File: src/rtl/src_operand_regfile_if.sv
// Decode/ALU side bundle of src_operand_regfile: two read ports, one writeback
// port, clear request and status flags.
interface src_operand_regfile_if #(
  parameter int DATA_W = 8,
  parameter int ADDR_W = 3
);
  // No back-pressure anywhere: rd_en_x is taken every cycle it is high, and
  // rd_valid_x qualifies rd_data_x/par_err_x exactly one cycle later, only if
  // the file was in RUN when the request was sampled.
  logic              init_req;
  logic              rd_en_a;
  logic [ADDR_W-1:0] rd_addr_a;
  logic [DATA_W-1:0] rd_data_a;
  logic              rd_valid_a;
  logic              par_err_a;
  logic              rd_en_b;
  logic [ADDR_W-1:0] rd_addr_b;
  logic [DATA_W-1:0] rd_data_b;
  logic              rd_valid_b;
  logic              par_err_b;
  logic              wr_en;
  logic [ADDR_W-1:0] wr_addr;
  logic [DATA_W-1:0] wr_data;
  logic              wr_drop;
  logic              busy;

  modport master (
    output init_req, rd_en_a, rd_addr_a, rd_en_b, rd_addr_b, wr_en, wr_addr, wr_data,
    input  rd_data_a, rd_valid_a, par_err_a, rd_data_b, rd_valid_b, par_err_b,
           wr_drop, busy
  );

  modport slave (
    input  init_req, rd_en_a, rd_addr_a, rd_en_b, rd_addr_b, wr_en, wr_addr, wr_data,
    output rd_data_a, rd_valid_a, par_err_a, rd_data_b, rd_valid_b, par_err_b,
           wr_drop, busy
  );
endinterface

File: src/rtl/src_operand_regfile.sv
// Source-operand register file: 2 registered read ports, 1 write port, hardware
// clear sequencer. Define SRC_REGFILE_PARITY_EN to store and check even parity.
module src_operand_regfile #(
  parameter int DATA_W = 8,
  parameter int DEPTH  = 8,
  parameter int ADDR_W = 3
) (
  input  logic                clk,
  input  logic                rst_n,
  src_operand_regfile_if.slave bus,
  output logic                dbg_state_o
);

`ifdef SRC_REGFILE_PARITY_EN
  localparam int MEM_W = DATA_W + 1;
`else
  localparam int MEM_W = DATA_W;
`endif

  typedef enum logic {S_INIT = 1'b0, S_RUN = 1'b1} state_e;

  localparam logic [ADDR_W-1:0] LAST_IDX = ADDR_W'(DEPTH - 1);

  state_e            state_q, state_d;
  logic [ADDR_W-1:0] cnt_q, cnt_d;
  logic [MEM_W-1:0]  mem_q [DEPTH];

  logic              run;
  logic              wr_in_rng;
  logic              wr_commit;
  logic              wr_drop_d, wr_drop_q;
  logic [1:0]        rd_en;
  logic [1:0]        rd_in_rng;
  logic [1:0]        rd_valid_d, rd_valid_q;
  logic [1:0]        par_err_d, par_err_q;
  logic [ADDR_W-1:0] rd_addr [2];
  logic [MEM_W-1:0]  rd_word [2];
  logic [DATA_W-1:0] rd_data_d [2];
  logic [DATA_W-1:0] rd_data_q [2];

  assign run        = (state_q == S_RUN);
  assign rd_en      = {bus.rd_en_b, bus.rd_en_a};
  assign rd_addr[0] = bus.rd_addr_a;
  assign rd_addr[1] = bus.rd_addr_b;
  assign wr_in_rng  = int'(bus.wr_addr) < DEPTH;
  // A clear request wins over a same-cycle write so the clear is never undone.
  assign wr_commit  = bus.wr_en && run && wr_in_rng && !bus.init_req;
  assign wr_drop_d  = bus.wr_en && !wr_commit;

  always_comb begin
    state_d = state_q;
    cnt_d   = cnt_q;
    case (state_q)
      S_INIT: begin
        cnt_d = cnt_q + ADDR_W'(1);
        if (cnt_q == LAST_IDX) begin
          state_d = S_RUN;
          cnt_d   = '0;
        end
      end
      S_RUN: begin
        if (bus.init_req) begin
          state_d = S_INIT;
          cnt_d   = '0;
        end
      end
      default: state_d = S_INIT;
    endcase
  end

  always_comb begin
    for (int p = 0; p < 2; p++) begin
      rd_in_rng[p]  = int'(rd_addr[p]) < DEPTH;
      rd_word[p]    = mem_q[rd_addr[p]];
      rd_valid_d[p] = rd_en[p] && run;
      rd_data_d[p]  = rd_data_q[p];
      par_err_d[p]  = 1'b0;
      if (rd_valid_d[p]) begin
        if (!rd_in_rng[p]) begin
          rd_data_d[p] = '0;
        end else if (wr_commit && (bus.wr_addr == rd_addr[p])) begin
          // Write-first bypass: fresh data never came from storage, so no parity check.
          rd_data_d[p] = bus.wr_data;
        end else begin
          rd_data_d[p] = rd_word[p][DATA_W-1:0];
`ifdef SRC_REGFILE_PARITY_EN
          par_err_d[p] = ^rd_word[p];
`endif
        end
      end
    end
  end

  always_ff @(posedge clk or negedge rst_n) begin
    if (!rst_n) begin
      state_q      <= S_INIT;
      cnt_q        <= '0;
      rd_data_q[0] <= '0;
      rd_data_q[1] <= '0;
      rd_valid_q   <= '0;
      par_err_q    <= '0;
      wr_drop_q    <= 1'b0;
    end else begin
      state_q      <= state_d;
      cnt_q        <= cnt_d;
      rd_data_q[0] <= rd_data_d[0];
      rd_data_q[1] <= rd_data_d[1];
      rd_valid_q   <= rd_valid_d;
      par_err_q    <= par_err_d;
      wr_drop_q    <= wr_drop_d;
    end
  end

  // Storage has no reset; the clear sequencer owns it whenever the FSM is in INIT.
  always_ff @(posedge clk) begin
    if (!run) begin
      mem_q[cnt_q] <= '0;
    end else if (wr_commit) begin
`ifdef SRC_REGFILE_PARITY_EN
      mem_q[bus.wr_addr] <= {^bus.wr_data, bus.wr_data};
`else
      mem_q[bus.wr_addr] <= bus.wr_data;
`endif
    end
  end

  assign bus.rd_data_a  = rd_data_q[0];
  assign bus.rd_data_b  = rd_data_q[1];
  assign bus.rd_valid_a = rd_valid_q[0];
  assign bus.rd_valid_b = rd_valid_q[1];
  assign bus.par_err_a  = par_err_q[0];
  assign bus.par_err_b  = par_err_q[1];
  assign bus.wr_drop    = wr_drop_q;
  assign bus.busy       = !run;
  assign dbg_state_o    = run;

endmodule
File: src/flat_wrapper.sv
// flat-port wrapper written by rule: the top's interface ports become plain ports
module src_operand_regfile_flat 
#(
  parameter int DATA_W = 8,
  parameter int DEPTH  = 8,
  parameter int ADDR_W = 3
)
  (clk, rst_n, dbg_state_o, bus_init_req, bus_rd_en_a, bus_rd_addr_a, bus_rd_en_b, bus_rd_addr_b, bus_wr_en, bus_wr_addr, bus_wr_data, bus_rd_data_a, bus_rd_valid_a, bus_par_err_a, bus_rd_data_b, bus_rd_valid_b, bus_par_err_b, bus_wr_drop, bus_busy);
  src_operand_regfile_if #(.DATA_W(DATA_W), .ADDR_W(ADDR_W)) bus_i ();
  input  logic clk;
  input  logic rst_n;
  output logic dbg_state_o;
  input wire logic [$bits(bus_i.init_req)-1:0] bus_init_req;
  input wire logic [$bits(bus_i.rd_en_a)-1:0] bus_rd_en_a;
  input wire logic [$bits(bus_i.rd_addr_a)-1:0] bus_rd_addr_a;
  input wire logic [$bits(bus_i.rd_en_b)-1:0] bus_rd_en_b;
  input wire logic [$bits(bus_i.rd_addr_b)-1:0] bus_rd_addr_b;
  input wire logic [$bits(bus_i.wr_en)-1:0] bus_wr_en;
  input wire logic [$bits(bus_i.wr_addr)-1:0] bus_wr_addr;
  input wire logic [$bits(bus_i.wr_data)-1:0] bus_wr_data;
  output wire logic [$bits(bus_i.rd_data_a)-1:0] bus_rd_data_a;
  output wire logic [$bits(bus_i.rd_valid_a)-1:0] bus_rd_valid_a;
  output wire logic [$bits(bus_i.par_err_a)-1:0] bus_par_err_a;
  output wire logic [$bits(bus_i.rd_data_b)-1:0] bus_rd_data_b;
  output wire logic [$bits(bus_i.rd_valid_b)-1:0] bus_rd_valid_b;
  output wire logic [$bits(bus_i.par_err_b)-1:0] bus_par_err_b;
  output wire logic [$bits(bus_i.wr_drop)-1:0] bus_wr_drop;
  output wire logic [$bits(bus_i.busy)-1:0] bus_busy;
  assign bus_i.init_req = bus_init_req;
  assign bus_i.rd_en_a = bus_rd_en_a;
  assign bus_i.rd_addr_a = bus_rd_addr_a;
  assign bus_i.rd_en_b = bus_rd_en_b;
  assign bus_i.rd_addr_b = bus_rd_addr_b;
  assign bus_i.wr_en = bus_wr_en;
  assign bus_i.wr_addr = bus_wr_addr;
  assign bus_i.wr_data = bus_wr_data;
  assign bus_rd_data_a = bus_i.rd_data_a;
  assign bus_rd_valid_a = bus_i.rd_valid_a;
  assign bus_par_err_a = bus_i.par_err_a;
  assign bus_rd_data_b = bus_i.rd_data_b;
  assign bus_rd_valid_b = bus_i.rd_valid_b;
  assign bus_par_err_b = bus_i.par_err_b;
  assign bus_wr_drop = bus_i.wr_drop;
  assign bus_busy = bus_i.busy;
  src_operand_regfile #(.DATA_W(DATA_W), .DEPTH(DEPTH), .ADDR_W(ADDR_W)) u_core (.clk(clk), .rst_n(rst_n), .bus(bus_i), .dbg_state_o(dbg_state_o));
endmodule
File: config.mk
export PLATFORM = ihp-sg13g2
export DESIGN_NAME = src_operand_regfile_flat
export DESIGN_NICKNAME = d
export VERILOG_FILES = /design/src/rtl/src_operand_regfile_if.sv /design/src/rtl/src_operand_regfile.sv /design/src/flat_wrapper.sv
export SDC_FILE = /design/constraint.sdc
export NUM_CORES = 1
export LEC_CHECK = 0
export BUFFER_PORTS_ARGS = -buffer_cell sg13g2_buf_2
export CAP_MARGIN = 40
export CORE_ASPECT_RATIO = 1.5
export CORE_MARGIN = 20
export CORE_UTILIZATION = 50
export CTS_BUF_LIST = sg13g2_buf_2
export DETAILED_ROUTE_END_ITERATION = 8
export GPL_ROUTABILITY_DRIVEN = 1
export PLACE_DENSITY = 0.71
export SYNTH_ARGS = -nofsm -noshare
export SYNTH_HDL_FRONTEND = slang
export SYNTH_SLANG_ARGS = --single-unit
File: constraint.sdc
create_clock -name clk -period 1.4 [get_ports clk]
set_input_delay 0.14 -clock clk [delete_from_list [all_inputs] [get_ports clk]]
set_output_delay 0.14 -clock clk [all_outputs]
set_load 0.05 [all_outputs]
==> results of run 1 <==
==> synth_stat cells <==
library cell,number
buf_2,15
nor2_1,4
xor2_1,7
inv_1,13
nand4_1,32
xnor2_1,7
buf_1,15
mux2_2,1
dfrbpq_1,87
tielo,1
mux2_1,81
nor2_2,8
a21o_1,1
mux4_1,32
nand3b_1,3
buf_8,1
buf_4,5
nand2_1,33
nand2b_1,7
and2_1,17
nor2b_1,2
nor3_1,17
o21ai_1,25
nand3_1,17
tiehi,1
==> per-layer routing <==
layer / track usage [%] / wire (um) / up-vias
Metal3: 10.7 / 6930 / 217
Metal5: 0 / 7 / -
Metal1: - / - / 1910
Metal4: 0.826 / 1500 / 6
Metal2: 21.1 / 9270 / 1790
==> flip-flops by register name, indices dropped and copies added (netlist names) <==
register and cells:
u_core.mem_q 64, u_core.bus.rd_data_a 8, u_core.bus.rd_data_b 8, u_core.cnt_q 3, u_core.rd_valid_q 2, u_core.bus.wr_drop 1
u_core.dbg_state_o 1
==> cell usage in the layout, fill, tap and decap left out <==
cell type       n
a21o_1          1
and2_1         17
buf_1          28
buf_2          72
buf_4           8
buf_8           4
dfrbpq_1       86
dfrbpq_2        1
dlygate4sd3_1   3
inv_1          22
mux2_1         81
mux2_2          1
mux4_1         32
nand2_1        33
nand2b_1        7
nand3_1        17
nand3b_1        3
nand4_1        32
nor2_1          4
nor2_2          8
nor2b_1         2
nor3_1         17
o21ai_1        25
tiehi          64
tielo           2
xnor2_1         7
xor2_1          7
==> worst min-delay path by stage <==
stage	endpoint	depth (start not counted)	start	slack, ns
6_report	u_core.cnt_q[1]$_DFFE_PN0P_	4	bus_init_req	0.03
5_1_grt	u_core.cnt_q[1]$_DFFE_PN0P_	4	bus_init_req	0.004
4_1_cts	u_core.bus.rd_data_b[2]$_DFFE_PN0P_	1	rst_n	0.01
3_5_place_dp	u_core.bus.wr_drop$_DFF_PN0_	2	bus_wr_en	0.31
3_3_place_gp	u_core.bus.wr_drop$_DFF_PN0_	2	bus_wr_en	0.30
2_1_floorplan	u_core.bus.wr_drop$_DFF_PN0_	1	bus_wr_en	0.23
==> area by class of cell <==
cell class | instances | area (sq um) | area share [%]
clock inverters | 9 | 49.0 | 0.470
multi-input cells | 294 | 4440 | 42.6
repair buffers | 98 | 962 | 9.23
tie cells | 66 | 479 | 4.60
inverters | 13 | 70.8 | 0.679
flip-flops and latches | 87 | 4260 | 40.9
clock buffers | 17 | 154 | 1.48
==> report_power, final <==
part / internal [mW] / switching (mW)
sequential: 4.07 / 0.238
clock: 0.257 / 0.546
combinational: 1.22 / 1.53
==> cells by family (layout without fill, tap and decap cells) <==
family                    after synthesis  count (layout)  share of synthesized area, %
other                                   2              66                         0.159
buffers and inverters                  49             137                          4.51
muxes                                 114             114                          29.7
AOI/OAI and AO/OA                      26              26                          2.62
xor gates and xnor gates               14              14                          2.23
DFF                                    87              87                          46.7
and+or+nand+nor                       140             140                          14.1
==> stage by stage <==
stage	TNS [ns]	setup slack, ns
after global routing	0	0.0195
after detailed placement	-0.0779	-0.0372
after floorplan	0	0.0785
after CTS	0	0.00469
final	0	0.0332
after global placement	0	0.0254
==> what timing repair did <==
item	in CTS	in global routing
hold buffers	2	1
endpoints found under the hold margin	2	4
setup endpoints to repair	9	78
pin swaps	2	1
setup buffers	3	4
==> worst register-to-register path, delay by kind of cell, from the launching register on <==
| kind | cells | stage delay (ns) |
|---|---|---|
| xor gates and xnor gates | 1 | 0.31 |
| muxes | 1 | 0.20 |
| and+or+nand+nor | 3 | 0.38 |
| DFF | 1 | 0.21 |
| buffers and inverters | 1 | 0.11 |
==> impl_summary.txt, run 1 <==
----------------------------------------------------
[Status]
  Status ... finished with violations
  Violated checks ... fanout limit

[STA]
  Max Fclk ... around 0.73 GHz
  Final worst path period share ... a little over nine tenths
  Actual slew at the worst max-slew pin ... around 0.35 ns
  Shortest clock period the worst path allows after layout ... about 1.4 ns
  Hold violation total from the final report ... 0
  Final-report max-slew violation count ... 0
  Max_slew headroom ... a little under nine tenths
  Max-fanout violation count ... 1
  Total of endpoints with negative setup slack in the final report ... 0
  Hold slack final ... approximately 0.031 ns
  Setup repair after global routing missed its margin ... false
  Worst clock skew ... 0.0207 ns

[Setup path]
  Worst setup path category ... in2reg
  Arrival time of data at the critical path endpoint ... 1.58 ns
  Worst setup SP type ... primary input
  Critical path buffer and inverter count ... 3
  WP data required ... 1.62 ns
  Number of cells traversed by the worst register-to-register path ... 6
  CP max-delay cell ... dlygate4sd3_1
  Cell seen most often among critical-path stages ... nand4_1
  Count of cell instances traversed by the critical path ... 8
  Biggest cell delay along the critical path ... 0.37 ns
  Critical Path Sink Type ... register
  Startpoint of the lowest-slack register-to-register path ... u_core.dbg_state_o$_DFF_PN0_
  Setup slack of the worst register-to-register path ... about 0.05 ns
  Cell chain of the critical path ... dlygate4sd3_1, buf_2, nand3b_1, buf_4, mux2_2, xnor2_1, nand4_1, nand4_1
  CP Capture Point ... u_core.bus.rd_data_a[1]$_DFFE_PN0P_
  Launching element of the worst setup path ... bus_wr_en
  R2R Path End ... u_core.bus.rd_data_a[1]$_DFFE_PN0P_
  Peak fanout along the critical path ... 8
  Largest delay share family, worst path ... buffers and inverters

[GRT]
  Maximum number of pins on one net before global-route repair ... 17
  Wire length of the first global-routing pass ... about 26,000 um
  Number of antenna violations at the first check in global routing ... 0
  Overall routing resource usage ... 7.87%
  Number of global-route vias before repair ... between 3,000 and 4,000
  Sum of overflow across all layers after global routing ... 0

[CTS]
  Worst skew pair latency ... about 0.35 ns
  Post-cts gate resize count ... 0
  Maximum count of clock buffers along a single path ... 2
  Clock slew at the register clock pins of the worst setup and hold paths ... 0.06 ns
  Clock buffers created by TritonCTS ... 17
  CTS sink count ... between 80 and 90
  CTS tree ... built
  Clock root cell ... buf_2
  CTS H-tree depth ... 4

[Finish]
  Fillers ... ~940
  Utilization of the core after routing ... about three fifths
  Final design area excluding fillers ... 10,400 sq um
  Number of antenna cells inserted ... 0
  Fraction of layout cells with a size suffix above 1 ... between 10% and 20%
  Net count reported at finish ... 600
  Area growth from synthesis to layout ... 14.1%
  Post-route non-filler standard cell count ... about 600

[Placement]
  Global placer's final weighted congestion ... 0.499
  Placed cell count ... between 500 and 600
  Half-perimeter wire length after placement ... 13,300 um
  Placed Area ... around 10,000 sq um
  PortBufs ... 43

[Die]
  Num ports ... 46
  Floorplan die area ... 30,900 sq um
  Core Rows ... between 40 and 50
  Number of tapcells ... 0
  Floorplan Core Area ... ~18,000 sq um
  Horizontal die dimension ... about 150 um
  Die H ... between 200 and 250 um
  Starting Density ... between 50% and 60%

[Synthesis]
  Number of synthesized register bits ... 87
  Post-synth top area share ... 46.7%
  Count of mapped cells out of synthesis ... 432
  Synth cell types ... 25
  Biggest area contributors in the synthesized netlist ... dfrbpq_1, mux2_1, mux4_1
  Synth Warn # ... 1
  Area leader, netlist ... dfrbpq_1
  Syn Std Cell Area ... around 9100 sq um
  Avg Synthesized Cell Area ... about 21 sq um
  Sequential area share after synthesis ... 46.7%

[Routing]
  Average wire length per cell after detail routing ... around 30 um
  Detail-routed via count per cell ... between 6 and 7
  Final wirelength ... about 18,000 um
  Number of routed nets with antenna violations ... 0
  Drc violations ... 0
  DRT iter0 DRCs ... 289
  Via count ... between 3,000 and 4,000
  First drt pass iteration count ... 4

[Power]
  IR drop worst, VDD ... a little under 0.01 V
  Power per unit of standard cell area ... 754 nW/um^2
  Reported leakage power ... ~520 nW
  Sum of internal, switching and leakage power ... slightly below 8 mW

[Job]
  Number of max-cap violations ... 0

[Hold path]
  Min-delay worst type ... in2reg

----------------------------------------------------
No activity file was read; power rests on OpenSTA's default activity.
==> inputs of run 2 (changes only) <==
- CTS_BUF_LIST: sg13g2_buf_2 -> not set
==> run 2 against run 1 <==
The flow still finishes with violations (fanout limit). Sequential cell count unchanged. Cell area up 5.3%. Global-route usage about the same. Sequential share of layout area down 2.1 points. Hold slack better by 0.053 ns. Power up 22%. Setup slack better by 0.050 ns. Cell count down 0.51%. Clock power rose to 3.1 times the previous value. Non-clock buffer count down 3. Combinational power about the same. Critical path type is now reg2reg. Highest routed layer unchanged.
==> impl_summary.txt, run 2 (synthesis gave the netlist of run 1 again) <==
----------------------------------------------------
[STA]
  Shortest clock period the worst path allows after layout ... around 1.3 ns
  Max-fanout violation count ... 1
  Actual slew at the worst max-slew pin ... 0.352 ns
  Final worst path period share ... a little over nine tenths
  Max Fclk ... 0.759 GHz
  Max_slew headroom ... 85.9%
  Setup repair after global routing missed its margin ... false
  Final-report max-slew violation count ... 0
  Total of endpoints with negative setup slack in the final report ... 0
  Total negative slack for setup checks ... 0 ns
  Worst clock skew ... between 0.003 and 0.004 ns
  Final worst setup slack ... 0.0828 ns
  Hold violation total from the final report ... 0
  Hold slack final ... 0.0843 ns

[Finish]
  Number of antenna cells inserted ... 0
  Net count reported at finish ... about 600
  Final design area excluding fillers ... roughly 11,000 sq um
  Most used cells in the layout excluding fill and tap cells ... dfrbpq_1, mux2_1, tiehi, buf_2, nand2_1
  Number of flip-flops under the largest register name ... 64
  Fraction of layout cells with a size suffix above 1 ... between 10% and 20%
  Most frequent standard cell in the layout excluding fill and tap cells ... dfrbpq_1
  Largest Register ... u_core.mem_q
  Area growth from synthesis to layout ... 20.2%

[Setup path]
  Critical path buffer and inverter count ... 1
  Arrival time of data at the critical path endpoint ... approximately 1.5 ns
  WP data required ... between 1.5 and 2 ns
  Worst setup SP type ... register
  Biggest cell delay along the critical path ... 0.31 ns
  Critical Path Sink Type ... register
  Number of cells traversed by the worst register-to-register path ... 6
  Worst setup path category ... reg2reg
  Peak fanout along the critical path ... 8
  Cell chain of the critical path ... nand3b_1, buf_4, mux2_2, xnor2_1, nand4_1, nand4_1
  Cell seen most often among critical-path stages ... nand4_1
  CP max-delay cell ... xnor2_1
  Count of cell instances traversed by the critical path ... 6
  Largest delay share family, worst path ... simple AND/OR/NAND/NOR gates

[CTS]
  CTS H-tree depth ... 4
  Clock slew at the register clock pins of the worst setup and hold paths ... ~0.03 ns
  Worst skew pair latency ... about 0.29 ns
  CTS tree ... built
  Maximum count of clock buffers along a single path ... 2
  Clock buffers created by TritonCTS ... 17
  Clock root cell ... buf_8
  CTS sink count ... 87

[GRT]
  Number of antenna violations at the first check in global routing ... 0
  Maximum number of pins on one net before global-route repair ... 17
  Overall routing resource usage ... slightly below 8%
  Number of global-route vias before repair ... around 3,700
  Wire length of the first global-routing pass ... 26,600 um
  Sum of overflow across all layers after global routing ... 0

[Placement]
  Global placer's final weighted congestion ... around 0.5
  Setup slack at placement ... -0.0372 ns
  Half-perimeter wire length after placement ... ~13,000 um
  Placed Area ... 10,100 sq um
  PortBufs ... between 40 and 50

[Hold path]
  Min-delay worst type ... in2async

[Power]
  Relative contribution of sequential cells to total power ... a little under half
  Power per unit of standard cell area ... slightly below 900 nW/um^2
  Share of power burned in combinational logic ... between 20% and 30%
  Net switching fraction of the power ... between 20% and 30%
  Cell-internal power ... between 7 and 8 mW
  IR drop worst, VDD ... between 0.009 and 0.01 V
  Reported leakage power ... ~500 nW
  Clock network fraction of design power ... between 20% and 30%
  Sum of internal, switching and leakage power ... about 9.6 mW
  Switching power summed over all nets ... between 2 and 3 mW

[Routing]
  First drt pass iteration count ... 4
  Via count ... slightly below 4,000
  Drc violations ... 0
  Number of routed nets with antenna violations ... 0
  Average wire length per cell after detail routing ... a little over 30 um
  Final wirelength ... between 15,000 and 20,000 um
  DRT iter0 DRCs ... between 200 and 300
  Detail-routed via count per cell ... about 6.7

[Die]
  Floorplan Core Area ... 17,900 sq um
  Num ports ... 46
  Starting Density ... a little over 50%
  Horizontal die dimension ... 150 um
  Die H ... 205 um
  Floorplan die area ... between 30,000 and 40,000 sq um
  Core Rows ... 43
  Number of tapcells ... 0

[Job]
  Number of max-cap violations ... 0

[Status]
  Status ... finished with violations
  Violated checks ... fanout limit

----------------------------------------------------
## run 2: cell types whose count changed in the layout (fill, tap and decap cells not counted), sizes merged
| cell | before | now |
|---|---|---|
| dlygate4sd3 | 3 | 1 |
| buf | 112 | 111 |
## run 2: cell type report
cell class,instances,area (sq um)
timing repair buffer,95,920
tie,66,479
clock inverter,9,49.0
inverter,13,70.8
fill,886,6900
multi-input combinational,294,4440
clock buffer,17,749
sequential,87,4260
## run 2: metrics by stage
step | util [%] | instances
3_5_place_dp | 56.4 | 548
5_1_grt | 61.4 | 581
2_1_floorplan | - | 496
3_3_place_gp | 56.4 | 548
4_1_cts | 61.1 | 576
6_report | 61.4 | 581
## run 2: what timing repair did
action / in CTS / in global routing
setup buffers: 1 / 5
hold buffers: 1 / 0
endpoints found under the hold margin: 1 / 0
setup endpoints to repair: 1 / 22
pin swaps: 1 / 3
resized for setup: 0 / 0
## run 2: per-layer routing
metal | part of all wire, % | wire, um | GRT usage [%]
Metal4 | 7.0 | 1230 | 0.811
Metal5 | 0.11 | 20 | 0
Metal2 | 53 | 9440 | 21.2
Metal3 | 40 | 7000 | 10.9
## run 2: power by group through the flow
stage	logic [mW]	registers, mW	clock network [mW]
after CTS	2.68	4.36	2.55
after global placement	2.59	4.36	0
after floorplan	1.75	4.57	0
after global routing	2.91	4.40	2.66
final	2.74	4.35	2.52
after detailed placement	2.62	4.39	0
## run 2: path summary, 6_finish.rpt
path | startpoint | end | slack (ns)
max | u_core.dbg_state_o$_DFF_PN0_ | u_core.bus.rd_data_a[1]$_DFFE_PN0P_ | 0.08
min | rst_n | u_core.bus.rd_data_b[2]$_DFFE_PN0P_ | 0.08
max reg2reg | u_core.dbg_state_o$_DFF_PN0_ | u_core.bus.rd_data_a[1]$_DFFE_PN0P_ | 0.08
min reg2reg | u_core.bus.rd_data_a[4]$_DFFE_PN0P_ | u_core.bus.rd_data_a[4]$_DFFE_PN0P_ | 0.32
max in group asynchronous | rst_n | u_core.bus.rd_data_a[1]$_DFFE_PN0P_ | 1.03
min in group clk | bus_init_req | u_core.cnt_q[1]$_DFFE_PN0P_ | 0.09
## run 2: worst register-to-register path, stage by stage, from the launching register on
cell and delay (ns):
dfrbpq_2 0.19, nand3b_1 0.10, buf_4 0.11, mux2_2 0.20
xnor2_1 0.31, nand4_1 0.21, nand4_1 0.08
